--- src/rtl/mem_arbiter.sv ---
// rtl/mem_arbiter.sv - NUM_CH-master memory arbiter; MEM_ARB_RR_EN selects round-robin, otherwise fixed priority
module mem_arbiter #(
  parameter int NUM_CH = 2,
  parameter int ADDR_W = 64,
  parameter int DATA_W = 64,
  parameter int ID_W   = 1
) (
  input  logic                     HCLK,
  input  logic                     HRESET,
  input  logic [NUM_CH-1:0]        HTRANS,
  input  logic [NUM_CH*ADDR_W-1:0] HADDR,
  input  logic [NUM_CH-1:0]        HWRITE,
  input  logic [NUM_CH*DATA_W-1:0] HWDATA,
  input  logic                     PREADY,
  output logic                     PVALID,
  output logic [ADDR_W-1:0]        PADDR,
  output logic                     PWRITE,
  output logic [DATA_W-1:0]        PDATA,
  output logic [ID_W-1:0]          GRANT_ID,
  output logic [NUM_CH-1:0]        stall
);

  typedef enum logic {IDLE, ACCESS} state_t;

  state_t              state;
  logic                any_req;
  logic                complete;
  logic [ID_W-1:0]     win_id;
  logic [ADDR_W-1:0]   sel_addr;
  logic [DATA_W-1:0]   sel_data;
  logic                sel_write;

  // Request summary and completion of the access currently on the memory side
  always_comb begin
    any_req  = |HTRANS;
    complete = (state == ACCESS) && PREADY;
  end

`ifdef MEM_ARB_RR_EN
  logic [ID_W-1:0] rr_ptr;
  logic [ID_W-1:0] next_ptr;
  logic [ID_W-1:0] base;
  int              idx;

  // Pointer value after the current grant completes: (GRANT_ID+1) mod NUM_CH
  always_comb begin
    next_ptr = (int'(GRANT_ID) == NUM_CH - 1) ? '0 : GRANT_ID + ID_W'(1);
  end

  // Round-robin pick: back-to-back reloads use the pointer that the completing grant produces
  always_comb begin
    base   = (state == ACCESS) ? next_ptr : rr_ptr;
    win_id = '0;
    idx    = 0;
    for (int k = NUM_CH - 1; k >= 0; k--) begin
      idx = (int'(base) + k) % NUM_CH;
      if (HTRANS[idx]) win_id = ID_W'(idx);
    end
  end
`else
  // Fixed priority pick: lowest requesting index wins
  always_comb begin
    win_id = '0;
    for (int k = NUM_CH - 1; k >= 0; k--) begin
      if (HTRANS[k]) win_id = ID_W'(k);
    end
  end
`endif

  // Steer the winner's address, data and direction toward the output registers
  always_comb begin
    sel_addr  = '0;
    sel_data  = '0;
    sel_write = 1'b0;
    for (int i = 0; i < NUM_CH; i++) begin
      if (win_id == ID_W'(i)) begin
        sel_addr  = HADDR[i*ADDR_W +: ADDR_W];
        sel_data  = HWDATA[i*DATA_W +: DATA_W];
        sel_write = HWRITE[i];
      end
    end
  end

  // Requesters stay stalled until the cycle in which their own access completes
  always_comb begin
    stall = '0;
    for (int i = 0; i < NUM_CH; i++) begin
      stall[i] = HTRANS[i] & HRESET & ~(complete & (GRANT_ID == ID_W'(i)));
    end
  end

  // Arbiter FSM: IDLE loads the first winner; ACCESS holds until PREADY, then reloads or idles
  always_ff @(posedge HCLK or negedge HRESET) begin
    if (!HRESET) begin
      state    <= IDLE;
      PVALID   <= 1'b0;
      PADDR    <= '0;
      PWRITE   <= 1'b0;
      PDATA    <= '0;
      GRANT_ID <= '0;
`ifdef MEM_ARB_RR_EN
      rr_ptr   <= '0;
`endif
    end else begin
      case (state)
        IDLE: begin
          if (any_req) begin
            PADDR    <= sel_addr;
            PWRITE   <= sel_write;
            PDATA    <= sel_data;
            GRANT_ID <= win_id;
            PVALID   <= 1'b1;
            state    <= ACCESS;
          end
        end
        ACCESS: begin
          if (PREADY) begin
`ifdef MEM_ARB_RR_EN
            rr_ptr <= next_ptr;
`endif
            if (any_req) begin
              PADDR    <= sel_addr;
              PWRITE   <= sel_write;
              PDATA    <= sel_data;
              GRANT_ID <= win_id;
              PVALID   <= 1'b1;
            end else begin
              PVALID <= 1'b0;
              state  <= IDLE;
            end
          end
        end
        default: begin
          PVALID <= 1'b0;
          state  <= IDLE;
        end
      endcase
    end
  end

endmodule

--- config.mk ---
export PLATFORM = asap7
export DESIGN_NAME = mem_arbiter
export DESIGN_NICKNAME = d
export VERILOG_FILES = /design/src/rtl/mem_arbiter.sv
export SDC_FILE = /design/constraint.sdc
export NUM_CORES = 1
export LEC_CHECK = 0
export BUFFER_PORTS_ARGS = -buffer_cell BUFx2_ASAP7_75t_R
export CAP_MARGIN = 20
export CORE_MARGIN = 1.2
export CORE_UTILIZATION = 45
export CORNER = WC
export CTS_CLUSTER_SIZE = 24
export DETAILED_ROUTE_END_ITERATION = 16
export GPL_TIMING_DRIVEN = 0
export HOLD_SLACK_MARGIN = 10.0
export PLACE_DENSITY = 0.76
export RECOVER_POWER = 100
export SYNTH_ARGS = -nofsm -noshare
export SYNTH_HDL_FRONTEND = slang
export SYNTH_SLANG_ARGS = --single-unit
--- constraint.sdc ---
# times in ps, capacitances in fF
create_clock -name HCLK -period 310 [get_ports HCLK]
set_clock_uncertainty 20 [all_clocks]
set_input_delay 62 -clock HCLK [delete_from_list [all_inputs] [get_ports HCLK]]
set_output_delay 62 -clock HCLK [all_outputs]
set_load 2 [all_outputs]
# [Word level (Yosys, flattened, before mapping)]
# Index checks and enable logic that the tools add are counted.
[word_totals] ff_bits=132 in_bits=263
[op_classes] mux=23 n_reduce_logical=3 n_eq_ne=2 bitwise=10
[ops] op="64-bit 2-to-1 mux" n=6
[ops] op="64-bit case mux with 2 select lines" n=2
[ops] op="1-bit 2-to-1 mux" n=11
[ops] op="1-bit case mux with 2 select lines" n=4
[ops] op="1-bit bitwise AND" n=6
[ops] op="2-bit != test, second input constant" n=2
[ops] op="1-bit NOT" n=4
[ops] op="2-bit AND reduction" n=1
[ops] op="2-bit OR reduction" n=1
[ops] op="1-bit logical AND" n=1

# [Depth between registers and ports, before layout]
# Gate-level depths: netlist (run 1).
[logic_depth] depth_word=6 depth_mapped=6 depth_no_buf=3

# [Worst setup path after synthesis (run 1)]
# Ideal clock, no wire load.
[synth_timing] path_type="register to register" start="register state" end="register PADDR[59]" period_less_slack_ps=345.6 stages_incl_launch_ff=6 required_time_ps=252.2 path_slack_ps=-35.6 t_arrival_ps=287.8 path_cell_list="DFFASRHQNx1 OA22x2 BUFx12f BUFx12f OA211x2 AOI21x1"
[synth_between] elab_chain_cells=2 word_cells_on_any_way=3
[synth_lines] element="start: declaration" line="25" source="state_t state;"
[synth_lines] element="start signal: assignment" line="95" source="state <= IDLE;"
[synth_lines] element="start signal: assignment" line="113" source="state <= ACCESS;"
[synth_lines] element="start signal: assignment" line="129" source="state <= IDLE;"
[synth_lines] element="1-bit NOT"
[synth_lines] element="64-bit case mux with 2 select lines" line="105" source="case (state)"
[synth_lines] element="end signal: assignment" line="108" source="PADDR <= sel_addr;"
[synth_lines] element="end signal: assignment" line="122" source="PADDR <= sel_addr;"
[synth_lines] element="end: declaration" line="16" source="output logic [ADDR_W-1:0] PADDR,"
# Several ways; a longest one is shown, not always the timed one.
# A chain may end at the register's enable or synchronous reset.

# [Worst setup path after layout (run 1)]
[layout_timing] start="register state" end="output port stall[1]"
[layout_between] elab_chain_cells=4
[layout_lines] element="1-bit logical AND" line="36" source="complete = (state == ACCESS) && PREADY;"
[layout_lines] element="1-bit bitwise AND" line="88" source="stall[i] = HTRANS[i] & HRESET & ~(complete & (GRANT_ID == ID_W'(i)));"
[layout_lines] element="1-bit NOT" line="88"
[layout_lines] element="1-bit bitwise AND" line="88"
[layout_lines] element="end: declaration" line="20" source="output logic [NUM_CH-1:0] stall"
# No other way between the ends.

==> results of run 1 <==
flip-flops by register name, summed over array words and instances, names as in the netlist:
name	count
GRANT_ID	1
PADDR	64
PDATA	64
PVALID	1
PWRITE	1
state	1
power by group through the flow:
stage / clock, mW / sequential, mW / combinational, mW
final: 0.379 / 0.459 / 0.607
after global routing: 0.390 / 0.461 / 0.625
after CTS: 0.373 / 0.453 / 0.520
after detailed placement: 0 / 0.472 / 0.370
after global placement: 0 / 0.473 / 0.364
after floorplan: 0 / 0.467 / 0.217
routing by layer:
metal | part of all wire, % | global-route usage (%)
M7 | 0 | 0
M5 | 5.1 | 4.94
M2 | 26 | 29.3
M6 | 0 | 0
M3 | 52 | 31.5
M4 | 17 | 6.84
critical path, cell delays in order, from the launching register on:
cell and delay (ps):
DFFASRHQNx1 99, INVx1 30, NAND2x1 25, OA211x2 53, BUFx6f 30
worst paths after layout:
| kind | to | slack [ps] | cells past startpoint |
|---|---|---|---|
| setup / recovery | stall[1] | -132 | 4 |
| hold / removal | PDATA[8] | 12 | 5 |
| setup reg to reg | PADDR[11] | -112 | 6 |
| hold reg to reg | PADDR[20] | 65 | 1 |
| max in group asynchronous | PADDR[43] | -10 | 6 |
| min in group asynchronous | PADDR[8] | 31 | 3 |
cells by family (layout without fill, tap and decap cells):
| kind of cell | Yosys count | in the layout |
|---|---|---|
| simple gates | 134 | 134 |
| compound gates | 264 | 264 |
| other cells | 1 | 132 |
| flops | 132 | 132 |
| buf+inv | 320 | 1432 |
stage by stage:
| stage | power [mW] | instances | util [%] | cell area, um^2 |
|---|---|---|---|---|
| floorplan | 0.684 | 982 | - | 117 |
| global placement | 0.837 | 1491 | 61.9 | 149 |
| detailed placement | 0.842 | 1493 | 62.3 | 150 |
| CTS | 1.35 | 1978 | 79.2 | 190 |
| global route | 1.48 | 2208 | 86.1 | 207 |
| finish | 1.45 | 2208 | 86.1 | 207 |
cell usage in the layout, fill, tap and decap left out, types with 3 or more instances in the layout:
cell type / netlist / final
BUFx10: 0 / 17
INVx4: 0 / 4
BUFx3: 9 / 147
AOI21x1: 129 / 129
DFFASRHQNx1: 132 / 132
BUFx12f: 11 / 11
NAND2x1: 132 / 132
INVx3: 0 / 3
INVx5: 0 / 4
BUFx6f: 2 / 10
INVx1: 261 / 261
OA211x2: 131 / 131
BUFx2: 37 / 969
BUFx4f: 0 / 3
TIEHIx1: 1 / 132
cell type report:
cell class	instances	area (um^2)	area share [%]
tie	132	5.77	2.79
inverter	261	11.4	5.52
sequential	132	50.0	24.2
timing repair buffer	1084	82.0	39.6
multi-input combinational	398	42.6	20.6
clock buffer	19	3.65	1.76
buffer	57	7.01	3.39
clock inverter	11	0.977	0.472
tap	114	3.32	1.61
what timing repair did:
action / CTS / global route
endpoints found under the setup margin: 262 / 263
cloned: 1 / 1
setup buffers: 125 / 60
endpoints found under the hold margin: 264 / 98
pin swaps: 3 / 1
hold buffers: 331 / 171
==> key figures, run 1 <==
Status
  • Status: finished with violations
  • Failing checks: slew limit, setup timing

Synthesis
  • Syn Std Cell Area: 111 um^2
  • Flip-flop and latch count after synthesis: around 130
  • XOR/XNOR Fraction of Synth Area: 0%
  • Main combinational cell family by area after synthesis: compound AO/OA/AOI/OAI gates
  • Cells after synthesis: approximately 850
  • Yosys cell types: 16
  • Top-area cell type share of the netlist area: a little under half
  • Top post-synthesis cells by area: DFFASRHQNx1 (45%), OA211x2 (14%), AOI21x1 (14%), NAND2x1 (10%), INVx1 (10%)
  • Synth cell count leaders: INVx1 (261), DFFASRHQNx1 (132), NAND2x1 (132)
  • Simple-Gate Fraction of Synth Area: between 10% and 20%
  • Asr flop ratio synth: 100%
  • Compound-Gate Fraction of Synth Area: 27.8%
  • Prevailing post-synth register cell: DFFASRHQNx1
  • Cell accounting for the most synthesized area: DFFASRHQNx1
  • Count leader, synth: INVx1
  • Syn. warnings: 1
  • Sequential area share after synthesis: 45.2%
  • Mean post-synth cell area: around 0.13 um^2
  • Adder-Cell Fraction of Synth Area: 0%

STA
  • RSZ-0062 raised after global routing: true
  • Max Slew Vio Count: between 90 and 100
  • Slew @ Worst Pin: 376 ps
  • Setup violators final: 268
  • Hold Slack: around 12 ps
  • Slew HR: -17.5%
  • Post-layout worst setup margin: -132 ps
  • Final hold violation count: 0
  • Aggregate negative setup slack: -19317 ps
  • Tcrit/Tclk final: 143%
  • Fin crit period: roughly 440 ps
  • Max Clock Freq: between 2 and 2.5 GHz

Layout
  • Antenna cells: 0
  • Layout fillers: 723
  • Net count, final: ~2300
  • Syn-to-layout area delta: 86.8%
  • Proportion of layout cells with a drive suffix above 1: 62.3%

Power and ir drop
  • Pwr Density: around 7000 nW/um^2
  • Lkg Pwr: 2160 nW
  • Sw frac: 33.9%
  • Power share of the combinational group: 42.0%
  • Max VDD drop: 3680 uV
  • Reg power frac: 31.8%
  • Clk network pwr share: between 20% and 30%
  • Int Pwr: ~950 uW
  • Net Switching: 491 uW

Critical path
  • R2R Path Start: state
  • Worst setup path start: state
  • CP endpoint kind: primary output
  • CP arrival: around 360 ps
  • Kind of critical path: reg2out
  • Worst-path fanout max: 3
  • Crit start category: flip-flop
  • CP required: around 230 ps

Min path
  • Hold Startpoint: HWDATA[8]
  • Hold Path Class: in2reg

Routing
  • M3 Routed Length: 2700 um
  • Residual DRC: 0
  • Pre-antenna DRT Iters: 4
  • M4 WL: 885 um
  • Wire length per cell: 2.37 um
  • M2 WL: 1380 um
  • Initial DRC Count: 311
  • Final wirelength: 5230 um
  • Vias: around 14000
  • Antenna Nets Post-Route: 0
  • Drt via density: between 6 and 7

Clocking
  • CTS Root Cell: BUFx4
  • Clock Path Buffers: 2
  • Clock sink total: 132
  • Worst-Skew Late Latency: about 120 ps
  • Clock buffers created by TritonCTS: 17
  • TritonCTS clock tree: built
  • Clock-pin slew on the worst setup and hold paths: ~22 ps
  • H-tree depth: 4

Floorplan
  • Die width: 18.1 um
  • Initial cell density of the core: 46.1%
  • Core Box Area: 240 um^2
  • Die height: approximately 18 um
  • # rows: between 50 and 60
  • Num ports: 396
  • Die Area: 327 um^2

Place
  • Quantity of I/O buffers inserted on ports: 395
  • Pre-CTS WS: -88.8 ps
  • Detail Placement HPWL: between 2000 and 3000 um
  • Placer Congestion: 0.554

GRT
  • Largest net degree at the start of global routing: 52
  • Global-route wire length before repair: slightly above 6000 um
  • Total GRT Usage: between 10% and 20%
  • Vias in the first global route: 11960
  • Total gr overflow: 0

Flow run
  • Maximum Capacitance Violations: 0
(Power assumes the default switching activity.)
==> run 2, diff against run 1 <==
--- a/config.mk
+++ b/config.mk
@@ -7,6 +7,7 @@
 export LEC_CHECK = 0
 export BUFFER_PORTS_ARGS = -buffer_cell BUFx2_ASAP7_75t_R
 export CAP_MARGIN = 20
+export CORE_ASPECT_RATIO = 1.1
 export CORE_MARGIN = 1.2
 export CORE_UTILIZATION = 45
 export CORNER = WC
==> key figures, run 2 (synthesis gave the netlist of run 1 again) <==
Status
  • Status: finished with violations (unchanged)
  • Failing checks: setup timing (was slew limit, setup timing)

STA
  • Hold Slack: 11.1 ps (was 12.4 ps)
  • Max Clock Freq: 2.29 GHz (was 2.26 GHz)
  • Setup violators final: 295 (was 268)
  • RSZ-0062 raised after global routing: true (unchanged)
  • Slew HR: 3.50% (was -17.5%)
  • Fin crit period: 437 ps (was 442 ps)
  • Tcrit/Tclk final: 141% (was 143%)
  • Slew @ Worst Pin: 309 ps (was 376 ps)
  • Aggregate negative setup slack: -18753 ps (was -19317 ps)
  • Max Slew Vio Count: 0 (was 99)
  • Post-layout worst setup margin: -127 ps (was -132 ps)
  • Final hold violation count: 0 (unchanged)

Routing
  • Vias: 13975 (was 14434)
  • M4 WL: 755 um (was 885 um)
  • Final wirelength: 4950 um (was 5230 um)
  • M2 WL: 1310 um (was 1380 um)
  • Initial DRC Count: 260 (was 311)
  • Drt via density: 6.31 (was 6.54)
  • Residual DRC: 0 (unchanged)
  • Pre-antenna DRT Iters: 4 (unchanged)
  • M3 Routed Length: 2550 um (was 2700 um)
  • Antenna Nets Post-Route: 0 (unchanged)
  • Wire length per cell: 2.23 um (was 2.37 um)

Clocking
  • Clock buffers created by TritonCTS: 17 (unchanged)
  • Clock sink total: 132 (unchanged)
  • TritonCTS clock tree: built (unchanged)
  • Worst-Skew Late Latency: 122 ps (about the same)
  • H-tree depth: 4 (unchanged)
  • Clock-pin slew on the worst setup and hold paths: 25 ps (was 22 ps)
  • CTS Root Cell: BUFx4 (unchanged)
  • Clock Path Buffers: 2 (unchanged)

Critical path
  • CP peak stage delay: 97 ps (was 99 ps)
  • Reg2Reg Setup Slack: -110 ps (was -112 ps)
  • Kind of critical path: reg2out (unchanged)
  • Critical path, cell by cell: INVx1 -> NAND2x1 -> OA211x2 -> BUFx6f (unchanged)
  • FF-to-FF End: PDATA[25] (was PADDR[11])
  • CP arrival: 355 ps (was 360 ps)
  • Crit start category: flip-flop (unchanged)
  • Worst-path fanout max: 3 (unchanged)
  • Worst path slowest cell: DFFASRHQNx1 (unchanged)
  • CP endpoint kind: primary output (unchanged)
  • Worst setup path start: state (unchanged)
  • CP required: 228 ps (about the same)
  • R2R Path Start: state (unchanged)
  • Reg2Reg Depth: 6 (unchanged)

Layout
  • Register area: 50.0 um^2 (unchanged)
  • Commonest non-fill, non-tap cell in the layout: BUFx2 (unchanged)
  • Most frequent cells in the layout: BUFx2 (975), INVx1 (261), BUFx3 (142) (was BUFx2 (969), INVx1 (261), BUFx3 (147))
  • Syn-to-layout area delta: 86.3% (was 86.8%)
  • Post-Route Utilization: 85.4% (was 86.1%)
  • Net count, final: 2345 (was 2346)
  • Multi-input logic area: 42.5 um^2 (was 42.6 um^2)
  • Finished Layout Cells: 2214 (was 2208)
  • Proportion of layout cells with a drive suffix above 1: 62.3% (unchanged)
  • Antenna cells: 0 (unchanged)
  • Biggest regs: PADDR: 64 flops, PDATA: 64 flops (unchanged)
  • Layout fillers: 744 (was 723)

Flow run
  • Maximum Capacitance Violations: 0 (unchanged)

Power and ir drop
  • Max VDD drop: 3920 uV (was 3680 uV)
  • Lkg Pwr: 2140 nW (was 2160 nW)
  • Total Power: 1.42 mW (was 1.45 mW)
  • Pwr Density: 6900 nW/um^2 (was 6990 nW/um^2)

GRT
  • Largest net degree at the start of global routing: 57 (was 52)
  • Total GRT Usage: 14.6% (was 14.8%)
  • Global-route wire length before repair: 6120 um (was 6170 um)
  • Total gr overflow: 0 (unchanged)
  • Vias in the first global route: 11942 (was 11960)

Floorplan
  • Core Box Area: 241 um^2 (was 240 um^2)
  • Die width: 17.4 um (was 18.1 um)
  • Initial cell density of the core: 45.9% (was 46.1%)
  • # rows: 60 (was 57)
  • Die Area: 327 um^2 (about the same)
  • Num ports: 396 (unchanged)
  • Die height: 18.8 um (was 18.1 um)

Min path
  • Worst hold endpoint: PDATA[22] (was PDATA[8])
  • Hold Path Class: in2reg (unchanged)
  • Hold path depth: 5 (unchanged)
  • Hold Startpoint: HWDATA[22] (was HWDATA[8])

Place
  • Placer Congestion: 0.580 (was 0.554)
  • Placed insts: 1499 (was 1493)
  • Detail Placement HPWL: 2540 um (was 2560 um)
  • Quantity of I/O buffers inserted on ports: 395 (unchanged)
-- run 2: cell types whose count changed in the layout (fill, tap and decap cells not counted), moves of 2 or more --
cell,delta
BUFx3,-5
BUFx2,+6
INVx4,+2
INVx5,-2
-- run 2: critical path, delay by kind of cell, from the launching register on --
family / cells / cell delay [ps]
flops: 1 / 97
buf+inv: 2 / 56
compound gates: 1 / 55
simple gates: 1 / 24
-- run 2: repair_timing --
item	4_1_cts	5_1_grt
endpoints found under the setup margin	262	263
setup buffers	113	70
hold endpoints to repair	264	99
gates cloned	1	1
hold buffers	329	173
pin swaps	3	0
-- run 2: power breakdown --
part           internal, mW  switching, mW
sequential            0.421         0.0370
combinational         0.325          0.273
clock                 0.197          0.169
total                 0.943          0.479
-- run 2: worst max-delay path by stage --
| stage | end | slack, ps |
|---|---|---|
| floorplan | PADDR[59] | -36 |
| global placement | stall[1] | -450 |
| detailed placement | stall[1] | -92 |
| CTS | stall[0] | -120 |
| global route | stall[1] | -136 |
| finish | stall[1] | -127 |
-- run 2: stage by stage --
step / setup slack [ps] / cell area, um^2
5_1_grt: -136 / 206
4_1_cts: -120 / 189
3_5_place_dp: -92.0 / 150
6_report: -127 / 206
2_1_floorplan: -35.6 / 117
3_3_place_gp: -450 / 149
-- run 2: layout make-up --
cell class                      instances  share of cell area (%)
Timing Repair Buffer                 1084                    39.5
Multi-Input combinational cell        398                    20.6
Clock inverter                         12                   0.495
Tap cell                              120                    1.70
Clock buffer                           19                    1.70
Sequential cell                       132                    24.3
Buffer                                 56                    3.34
Tie cell                              132                    2.80
Inverter                              261                    5.53
-- run 2: per-layer routing --
metal  part of all wire [%]  vias up  global-route usage, %
M3                       52     1624                   30.6
M7                        0        -                      0
M4                       15      314                   6.47
M2                       26     7068                   28.2
M1                        -     4969                      -
M5                      6.8        0                   6.13
M6                        0        0                      0
